==> src/rtl/rv32i_pkg.sv <==
// Shared RV32I encodings for the integer issue path: opcodes, funct3/funct7
// codes, dispatcher state and ALU target selection.
package rv32i_pkg;

   localparam logic [6:0] OPC_OP     = 7'b0110011;
   localparam logic [6:0] OPC_OP_IMM = 7'b0010011;

   localparam logic [2:0] F3_ADD_SUB = 3'd0;
   localparam logic [2:0] F3_SLL     = 3'd1;
   localparam logic [2:0] F3_SLT     = 3'd2;
   localparam logic [2:0] F3_SLTU    = 3'd3;
   localparam logic [2:0] F3_XOR     = 3'd4;
   localparam logic [2:0] F3_SRL_SRA = 3'd5;
   localparam logic [2:0] F3_OR      = 3'd6;
   localparam logic [2:0] F3_AND     = 3'd7;

   localparam logic [6:0] F7_BASE = 7'h00;
   localparam logic [6:0] F7_ALT  = 7'h20;

   typedef enum logic [1:0] {
      ST_IDLE  = 2'd0,
      ST_ISSUE = 2'd1,
      ST_WAIT  = 2'd2,
      ST_WB    = 2'd3
   } state_e;

   typedef enum logic {
      TGT_BASE  = 1'b0,
      TGT_EXTRA = 1'b1
   } target_e;

   function automatic logic [31:0] sext_imm12(input logic [11:0] imm);
      return {{20{imm[11]}}, imm};
   endfunction

   function automatic logic [31:0] zext_shamt(input logic [4:0] shamt);
      return {27'd0, shamt};
   endfunction

endpackage

==> src/rtl/alu_decode.sv <==
// Combinational RV32I OP / OP-IMM decoder: picks the ALU, builds operand 2
// and rejects anything the two ALUs cannot execute.
module alu_decode
   import rv32i_pkg::*;
(
   input  logic [6:0]  opcode_i,
   input  logic [2:0]  funct3_i,
   input  logic [6:0]  funct7_i,
   input  logic [11:0] imm12_i,
   input  logic [31:0] rs2_data_i,
   output target_e     target_o,
   output logic [31:0] operand_2_o,
   output logic        illegal_o
);

   logic is_shift_s;
   assign is_shift_s = (funct3_i == F3_SLL) || (funct3_i == F3_SRL_SRA);

   // Target / operand-2 selection; shifts only ever see a 5-bit amount.
   always_comb begin
      target_o    = TGT_BASE;
      operand_2_o = rs2_data_i;
      illegal_o   = 1'b0;
      case (opcode_i)
         OPC_OP: begin
            if (is_shift_s) begin
               operand_2_o = zext_shamt(rs2_data_i[4:0]);
            end else begin
               operand_2_o = rs2_data_i;
            end
            if (funct7_i == F7_BASE) begin
               target_o = TGT_BASE;
            end else if ((funct7_i == F7_ALT) &&
                         ((funct3_i == F3_ADD_SUB) || (funct3_i == F3_SRL_SRA))) begin
               target_o = TGT_EXTRA;
            end else begin
               illegal_o = 1'b1;
            end
         end
         OPC_OP_IMM: begin
            operand_2_o = sext_imm12(imm12_i);
            case (funct3_i)
               F3_SLL: begin
                  operand_2_o = zext_shamt(imm12_i[4:0]);
                  if (funct7_i == F7_BASE) begin
                     target_o = TGT_BASE;
                  end else begin
                     illegal_o = 1'b1;
                  end
               end
               F3_SRL_SRA: begin
                  operand_2_o = zext_shamt(imm12_i[4:0]);
                  if (funct7_i == F7_BASE) begin
                     target_o = TGT_BASE;
                  end else if (funct7_i == F7_ALT) begin
                     target_o = TGT_EXTRA;
                  end else begin
                     illegal_o = 1'b1;
                  end
               end
               default: begin
                  target_o = TGT_BASE;
               end
            endcase
         end
         default: begin
            illegal_o = 1'b1;
         end
      endcase
   end

endmodule

==> src/rtl/alu_dispatch.sv <==
// Issue stage in front of the base and extra integer ALUs: accepts one
// instruction, pulses the chosen ALU, captures its result and hands it to writeback.
module alu_dispatch
   import rv32i_pkg::*;
#(
   parameter int XLEN        = 32,
   parameter int ALU_LATENCY = 1
)(
   input  logic            clock,
   input  logic            reset_n,
   input  logic            in_valid,
   output logic            in_ready,
   input  logic [31:0]     in_instr,
   input  logic [XLEN-1:0] in_rs1_data,
   input  logic [XLEN-1:0] in_rs2_data,
   output logic            base_enable,
   output logic            extra_enable,
   output logic [2:0]      alu_funct3,
   output logic [XLEN-1:0] alu_operand_1,
   output logic [XLEN-1:0] alu_operand_2,
   input  logic [XLEN-1:0] base_result,
   input  logic [XLEN-1:0] extra_result,
   output logic            wb_valid,
   input  logic            wb_ready,
   output logic [4:0]      wb_rd,
   output logic [XLEN-1:0] wb_data,
   output logic            illegal
);

   localparam logic [2:0] LAT_LAST = 3'(ALU_LATENCY - 1);

   state_e          state_q, state_d;
   logic [2:0]      cnt_q, cnt_d;
   logic [2:0]      funct3_q, funct3_d;
   logic [XLEN-1:0] op1_q, op1_d;
   logic [XLEN-1:0] op2_q, op2_d;
   logic [4:0]      rd_q, rd_d;
   target_e         tgt_q, tgt_d;
   logic [XLEN-1:0] wb_data_q, wb_data_d;
   logic            wb_valid_q, wb_valid_d;
   logic            base_en_q, base_en_d;
   logic            extra_en_q, extra_en_d;
   logic            illegal_q, illegal_d;

   target_e         dec_target_s;
   logic [31:0]     dec_op2_s;
   logic            dec_illegal_s;
   logic            accept_s;

   alu_decode u_decode (
      .opcode_i    (in_instr[6:0]),
      .funct3_i    (in_instr[14:12]),
      .funct7_i    (in_instr[31:25]),
      .imm12_i     (in_instr[31:20]),
      .rs2_data_i  (in_rs2_data),
      .target_o    (dec_target_s),
      .operand_2_o (dec_op2_s),
      .illegal_o   (dec_illegal_s)
   );

   assign in_ready = (state_q == ST_IDLE) & reset_n;
   assign accept_s = in_valid & in_ready;

   // Next-state logic; enables and illegal are single-cycle pulses by default.
   always_comb begin
      state_d    = state_q;
      cnt_d      = cnt_q;
      funct3_d   = funct3_q;
      op1_d      = op1_q;
      op2_d      = op2_q;
      rd_d       = rd_q;
      tgt_d      = tgt_q;
      wb_data_d  = wb_data_q;
      wb_valid_d = wb_valid_q;
      base_en_d  = 1'b0;
      extra_en_d = 1'b0;
      illegal_d  = 1'b0;
      case (state_q)
         ST_IDLE: begin
            if (accept_s && dec_illegal_s) begin
               illegal_d = 1'b1;
            end else if (accept_s) begin
               funct3_d   = in_instr[14:12];
               op1_d      = in_rs1_data;
               op2_d      = dec_op2_s;
               rd_d       = in_instr[11:7];
               tgt_d      = dec_target_s;
               base_en_d  = (dec_target_s == TGT_BASE);
               extra_en_d = (dec_target_s == TGT_EXTRA);
               state_d    = ST_ISSUE;
            end else begin
               state_d = ST_IDLE;
            end
         end
         ST_ISSUE: begin
            cnt_d   = 3'd0;
            state_d = ST_WAIT;
         end
         ST_WAIT: begin
            // The extra ALU falls back to all-ones afterwards, so this edge is the only valid one.
            if (cnt_q == LAT_LAST) begin
               wb_data_d = (tgt_q == TGT_EXTRA) ? extra_result : base_result;
               if (rd_q != 5'd0) begin
                  wb_valid_d = 1'b1;
                  state_d    = ST_WB;
               end else begin
                  state_d = ST_IDLE;
               end
            end else begin
               cnt_d = cnt_q + 3'd1;
            end
         end
         ST_WB: begin
            if (wb_ready) begin
               wb_valid_d = 1'b0;
               state_d    = ST_IDLE;
            end else begin
               state_d = ST_WB;
            end
         end
         default: begin
            wb_valid_d = 1'b0;
            state_d    = ST_IDLE;
         end
      endcase
   end

   // State and output registers with synchronous active-low reset.
   always_ff @(posedge clock) begin
      if (!reset_n) begin
         state_q    <= ST_IDLE;
         cnt_q      <= 3'd0;
         funct3_q   <= 3'd0;
         op1_q      <= '0;
         op2_q      <= '0;
         rd_q       <= 5'd0;
         tgt_q      <= TGT_BASE;
         wb_data_q  <= '0;
         wb_valid_q <= 1'b0;
         base_en_q  <= 1'b0;
         extra_en_q <= 1'b0;
         illegal_q  <= 1'b0;
      end else begin
         state_q    <= state_d;
         cnt_q      <= cnt_d;
         funct3_q   <= funct3_d;
         op1_q      <= op1_d;
         op2_q      <= op2_d;
         rd_q       <= rd_d;
         tgt_q      <= tgt_d;
         wb_data_q  <= wb_data_d;
         wb_valid_q <= wb_valid_d;
         base_en_q  <= base_en_d;
         extra_en_q <= extra_en_d;
         illegal_q  <= illegal_d;
      end
   end

   assign base_enable   = base_en_q;
   assign extra_enable  = extra_en_q;
   assign alu_funct3    = funct3_q;
   assign alu_operand_1 = op1_q;
   assign alu_operand_2 = op2_q;
   assign wb_valid      = wb_valid_q;
   assign wb_rd         = rd_q;
   assign wb_data       = wb_data_q;
   assign illegal       = illegal_q;

endmodule

==> config.mk <==
export PLATFORM = ihp-sg13g2
export DESIGN_NAME = alu_dispatch
export DESIGN_NICKNAME = d
export VERILOG_FILES = /design/src/rtl/rv32i_pkg.sv /design/src/rtl/alu_decode.sv /design/src/rtl/alu_dispatch.sv
export SDC_FILE = /design/constraint.sdc
export NUM_CORES = 1
export LEC_CHECK = 0
export BUFFER_PORTS_ARGS = -buffer_cell sg13g2_buf_2
export CORE_MARGIN = 20
export CORE_UTILIZATION = 47
export DETAILED_ROUTE_END_ITERATION = 8
export PLACE_DENSITY = 0.77
export SLEW_MARGIN = 10
export SYNTH_ARGS = -nofsm -noshare
export SYNTH_HDL_FRONTEND = slang
export SYNTH_SLANG_ARGS = --single-unit
==> constraint.sdc <==
create_clock -name clock -period 1.6 [get_ports clock]
set_input_delay 0.08 -clock clock [delete_from_list [all_inputs] [get_ports clock]]
set_output_delay 0.08 -clock clock [all_outputs]
set_load 0.02 [all_outputs]
==> results of run 1 <==
[cell type report]
cell class                 instances  area (um^2)  share of cell area [%]
sequential                       114         5580                    31.7
multi-input combinational        453         4680                    26.6
tie                              114          827                    4.70
clock buffer                      49         1500                    8.54
timing repair buffer             464         4680                    26.6
clock inverter                    14         76.2                   0.433
inverter                          45          247                    1.40
[sequential cells by signal, summed over array words and instances (netlist names)]
| register | count |
|---|---|
| wb_data | 32 |
| tgt_q | 1 |
| illegal | 1 |
| wb_valid | 1 |
| alu_operand_1 | 32 |
| state_q | 2 |
| alu_funct3 | 3 |
| alu_operand_2 | 32 |
| cnt_q | 3 |
| wb_rd | 5 |
| extra_enable | 1 |
| base_enable | 1 |
[worst max-delay path, stage by stage]
cell and delay (ns):
dlygate4sd3_1 0.35, buf_2 0.10, nor2b_2 0.15, mux2_1 0.19
a221oi_1 0.19, buf_2 0.17, buf_2 0.11, buf_1 0.17
a21oi_1 0.13, nor3_2 0.11
[cells by family (layout without fill, tap and decap cells)]
logic type,after synthesis,in the layout
simple gates,235,235
other cells,1,114
flops,114,114
compound gates,185,185
mux,33,33
buf+inv,114,572
[layer usage]
layer	global-route usage, %	up-vias	routed length, um
Metal5	0	-	3
Metal4	0	4	1190
Metal3	16.4	194	14100
Metal2	26.2	3127	18100
Metal1	-	3479	-
[worst max-delay path by stage]
| stage | startpoint | endpoint | slack (ns) | depth (start not counted) |
|---|---|---|---|---|
| 6_report | in_instr[12] | alu_operand_2[26] | 0.08 | 10 |
| 2_1_floorplan | state_q[1] | alu_operand_2[4] | 0.35 | 8 |
| 5_1_grt | cnt_q[0] | wb_data[8] | -0.005 | 7 |
| 3_3_place_gp | in_instr[12] | alu_operand_1[30] | 0.12 | 9 |
| 4_1_cts | state_q[1] | state_q[0] | 0.02 | 6 |
| 3_5_place_dp | in_instr[12] | alu_operand_2[26] | 0.07 | 9 |
[cells in the mapped netlist (4+ instances only)]
| master | instances | area share [%] |
|---|---|---|
| dfrbpq_1 | 114 | 49 |
| a21oi_1 | 108 | 8.6 |
| nand2_1 | 79 | 5.0 |
| nand3_1 | 50 | 4.0 |
| a21o_1 | 47 | 5.2 |
| inv_1 | 44 | 2.1 |
| mux2_1 | 33 | 5.3 |
| nor3_1 | 30 | 2.4 |
| o21ai_1 | 29 | 2.3 |
| and4_1 | 27 | 3.4 |
| buf_1 | 26 | 1.7 |
| buf_2 | 23 | 1.8 |
| buf_8 | 17 | 3.5 |
| nand2b_1 | 9 | 0.72 |
| and3_1 | 6 | 0.67 |
| nand4_1 | 6 | 0.57 |
| nor2_1 | 5 | 0.32 |
| nor2b_1 | 5 | 0.40 |
| and2_1 | 4 | 0.32 |
| nor3_2 | 4 | 0.57 |
[timing repair]
action                                  CTS  global route
hold buffers                             62            25
resized for setup                         0             2
hold endpoints to repair                 59            13
setup buffers                             0             1
endpoints found under the setup margin    0             1
[power by group through the flow]
stage                     registers [mW]  logic [mW]  clock network, mW
after floorplan                     3.90       0.155                  0
after global placement              3.90       0.320                  0
after detailed placement            3.90       0.324                  0
after CTS                           3.87       0.420               4.18
after global routing                3.87       0.519               4.36
final                               3.87       0.481               4.17
==> reports/results.txt, run 1 <==
final core utilization: 75.1%
initial core utilization: 48.6%
Worst Setup End Kind: register
R2R Path Start: cnt_q[0]
Final Power: 8.52 mW
Hold Crit Depth: 4
Slew HR: 86.4%
XOR/XNOR Fraction of Synth Area: 0%
fillers: 1000
Cell Int Power: 7.12 mW
routability cong.: 0.636
final hold violations: 0
sw power: 1.40 mW
CTS tree: done
pin slew with the least headroom to its limit: 0.342 ns
status: finished, violations left
post-synthesis compound-gate area fraction: 16.3%
count of final setup violators: 0
Min Hold Slack: 0.0244 ns
clock group share of total power: 49.0%
n_diodes: 0
Critical Path AT: 1.75 ns
DRC violations left: 0
clock tree buffer depth: 3
largest family of logic cells by synthesized area: simple AND/OR/NAND/NOR gates
Min-Delay Path Class: input port to register
Simple-Gate Fraction of Synth Area: 19.5%
# H-tree levels: 5
total congestion overflow: 0
Die Wd: 196 um
I/O pin count: 273
Leak: 516 nW
Post-Synthesis Cells: 682
area of the mapped netlist: 0.0114 mm^2
Period minus WS final: 1.52 ns
Worst VDD drop: 12.8 mV
Total Wirelength: 33400 um
CP required: 1.84 ns
proportion of layout cells with a drive suffix above 1: 27.1%
pwr/cell area: 484 mW/mm^2
DRC marker count from the first detailed-route iteration: 563
sequential share of power: 45.4%
Slew Viols, Final: 0
Clock transition at path regs: 0.02 ns
end of the worst register-to-register path: wb_data[8]
HPWL Detailed: 22700 um
routed via count: 6804
initial antenna violation count: 0
r2r setup slk: 0.09 ns
worst skew pair latency: 0.37 ns
Crit Path Class: input port to register
first-pass GRT wire length: 45700 um
CTS Sinks: 114
Die H: 196 um
via-per-instance ratio: 5.43
Syn Area/Cell: 16.7 um^2
Final #Nets: 1405
DR WL/cell: 26.6 um
Worst Skew: 0.0176 ns
DRT antenna net count: 0
CTS root buf: buf_8
synth unique cells: 32
Final Cycle Share: 94.8%
Setup TNS: 0 ns
final cell count without fillers: 1253
Area after DPL: 0.0146 mm^2
die footprint: 0.0383 mm^2
area delta synth->final: 54.6%
multiplexer share of the synthesized area: 5.26%
Critical Path Source Type: input port
top_reg_cell synth: dfrbpq_1
Final WS setup: 0.0833 ns
Min-Delay Startpoint: in_rs2_data[15]
max-fanout violation count: 1
crit path max fanout: 8
largest net degree at the start of global routing: 17
Worst Hold End: alu_operand_2[15]
failing checks: fanout limit
Max Clk Rate: 659 MHz
most common cell after layout, fill and taps aside: buf_2
Warnings, synthesis: 1
Row Count: 40
FF-to-FF path depth: 7
commonest cells after routing, fill and taps aside: 278 x buf_2, 114 x dfrbpq_1, 114 x tiehi
core area: 0.0234 mm^2
Initial DRT Pass Iterations: 4
pre-CTS setup slack: 0.0709 ns
Overall Global Routing Usage: 10.4%
CTS Buf Count: 49
post-route cell area: 0.0176 mm^2
placed insts: 1102
Comb pwr share: 5.6%
register area share after synthesis: 49.1%
Tap Count: 0
via count of the first global-routing pass: 6607
switch share: 16.4%
synthesized flop and latch total: 114
IO buf count: 267
max-cap viol count: 0
(Power assumes the default switching activity.)
==> inputs of run 2 (changes only) <==
Settings changed: CORE_UTILIZATION 47 to 51, PLACE_DENSITY 0.77 to 0.83.
==> run 2 against run 1 <==
Effect of this change:
- the flow still finishes with violations (fanout limit)
- clock skew decreased by 0.0019 ns
- power about the same
- critical path type unchanged
- critical path depth unchanged
- clock power about the same
- global-route usage increased by 2.6 points
- largest cell class unchanged
- routed wire length increased by 5.7%
- first-iteration DRC count increased by 14%
- setup slack got worse by 0.0036 ns
==> reports/results.txt, run 2 (same netlist as run 1, synthesis figures left out) <==
core area: 0.0214 mm^2 (-8.8%)
Metal3 WL post-DR: 14500 um (+3.1%)
clock tree buffer depth: 3 (unchanged)
final hold violations: 0 (unchanged)
largest net degree at the start of global routing: 17 (unchanged)
CP max-delay cell: dlygate4sd3_1
Final Cycle Share: 95.0% (+0.22 points)
Critical Path Source Type: input port
Leak: 405 nW (-22%)
Crit Path Class: input port to register
clock group share of total power: 49.2% (+0.2 points)
R2R Path Start: tgt_q
worst skew pair latency: 0.37 ns (about the same)
initial core utilization: 53.3% (+4.7 points)
sw power: 1.42 mW (+1.4%)
CTS Buf Count: 49 (unchanged)
DRC marker count from the first detailed-route iteration: 642 (+14%)
IO buf count: 267 (unchanged)
RSZ-0062 raised after global routing: false
switch share: 16.7% (+0.24 points)
# H-tree levels: 5 (unchanged)
DRC violations left: 0 (unchanged)
Die Wd: 189 um (-3.2%)
pin slew with the least headroom to its limit: 0.346 ns (+0.00391 ns)
Slew Viols, Final: 0 (unchanged)
final cell count without fillers: 1226 (-2.2%)
die footprint: 0.0359 mm^2 (-6.3%)
total congestion overflow: 0 (unchanged)
Cell Int Power: 7.10 mW (-0.31%)
status: finished, violations left
CTS Sinks: 114 (unchanged)
Min Hold Slack: 0.0280 ns (+0.00361 ns)
max-fanout violation count: 1 (unchanged)
Die H: 189 um (-3.2%)
sequence of cells on the critical path: dlygate4sd3_1 -> buf_2 -> nor2b_2 -> mux2_1 -> a221oi_1 -> buf_4 -> buf_2 -> buf_1 -> nand3_1 -> a21oi_1
final core utilization: 81.0% (+5.9 points)
Min-Delay Path Class: input port to register
max-cap viol count: 0 (unchanged)
CP peak stage delay: 0.35 ns (about the same)
via-per-instance ratio: 5.80 (+6.8%)
Metal2 WL: 18200 um (+0.87%)
via count of the first global-routing pass: 7038 (+6.5%)
Worst VDD drop: 12.3 mV (-4.2%)
Slew HR: 86.2% (-0.16 points)
Hold Crit Depth: 4 (unchanged)
Final #Nets: 1378 (-1.9%)
Worst Hold End: alu_operand_2[14]
failing checks: fanout limit
Total Wirelength: 35300 um (+5.7%)
crit path max fanout: 8 (unchanged)
CTS root buf: buf_8
initial antenna violation count: 0 (unchanged)
end of the worst register-to-register path: wb_data[15]
FF-to-FF path depth: 5 (-2)
HPWL Detailed: 23200 um (+2.0%)
Clock transition at path regs: 0.03 ns (about the same)
pwr/cell area: 492 mW/mm^2 (+1.7%)
area delta synth->final: 52.0%
DR WL/cell: 28.8 um (+8.0%)
Setup TNS: 0 ns (unchanged)
I/O pin count: 273 (unchanged)
Metal4 WL post-DR: 2470 um (+110%)
most common cell after layout, fill and taps aside: buf_2
Comb pwr share: 5.4% (-0.2 points)
proportion of layout cells with a drive suffix above 1: 28.5% (+1.5 points)
n_diodes: 0 (unchanged)
Critical Path AT: 1.76 ns (about the same)
placed insts: 1098 (-0.36%)
Worst Skew: 0.0157 ns (-0.00195 ns)
CP dominant cell by count: buf_2
routability cong.: 0.607 (-4.5%)
routed via count: 7111 (+4.5%)
Worst Setup End Kind: register
sequential share of power: 45.4% (about the same)
r2r setup slk: 0.12 ns (+0.03 ns)
Min-Delay Startpoint: in_rs2_data[14]
Overall Global Routing Usage: 13.0% (+2.6 points)
CTS tree: done
first-pass GRT wire length: 52800 um (+16%)
count of final setup violators: 0 (unchanged)
Max Clk Rate: 658 MHz (-0.24%)
Period minus WS final: 1.52 ns (+0.00359 ns)
Row Count: 38 (-5.0%)
commonest cells after routing, fill and taps aside: 285 x buf_2, 114 x dfrbpq_1, 114 x tiehi
Tap Count: 0 (unchanged)
Initial DRT Pass Iterations: 5 (+1)
CP required: 1.84 ns (about the same)
DRT antenna net count: 0 (unchanged)
-- run 2: cell type report --
type                       instances  area [um^2]
clock buffer                      49         1500
clock inverter                    14         76.2
fill                             817         4070
inverter                          45          247
multi-input combinational        453         4670
sequential                       114         5580
tie                              114          827
timing repair buffer             437         4390
-- run 2: layer usage --
layer   vias up  global-route usage [%]  part of all wire, %
Metal1     3425                       -                    -
Metal2     3320                    34.7                   52
Metal3      362                    18.7                   41
Metal4        4                   0.669                  7.0
Metal5        -                       0                0.079
-- run 2: worst max-delay path, delay by kind of cell --
family,cells,cell delay [ns]
buffers and inverters,5,0.91
AOI/OAI and AO/OA,2,0.29
and+or+nand+nor,2,0.27
muxes,1,0.20
-- run 2: power groups by stage --
stage | registers (mW) | clock network [mW] | logic [mW]
2_1_floorplan | 3.90 | 0 | 0.155
3_5_place_dp | 3.90 | 0 | 0.330
3_3_place_gp | 3.90 | 0 | 0.326
4_1_cts | 3.87 | 4.16 | 0.431
6_report | 3.87 | 4.19 | 0.462
5_1_grt | 3.87 | 4.38 | 0.496
-- run 2: what timing repair did --
item | 4_1_cts | 5_1_grt
gates resized for setup | 0 | 4
hold buffers | 64 | 0
setup endpoints to repair | 0 | 15
endpoints found under the hold margin | 60 | 0
setup buffers | 0 | 1
-- run 2: worst max path at each step --
stage | from | to | slack, ns | depth (start not counted)
after detailed placement | in_instr[12] | alu_operand_1[5] | 0.08 | 9
after global routing | in_instr[12] | wb_rd[4] | 0.006 | 10
after CTS | in_instr[12] | wb_rd[4] | 0.09 | 10
after floorplan | state_q[1] | alu_operand_2[4] | 0.35 | 8
final | in_instr[12] | alu_operand_1[6] | 0.08 | 10
after global placement | in_instr[12] | alu_operand_1[5] | 0.14 | 9
-- run 2: metrics by stage --
step	instance area, um^2	power (mW)	setup WS, ns
5_1_grt	17300	8.74	0.00622
6_report	17300	8.52	0.0797
2_1_floorplan	12200	4.05	0.347
3_5_place_dp	14700	4.23	0.0797
3_3_place_gp	14700	4.22	0.140
4_1_cts	17300	8.46	0.0910
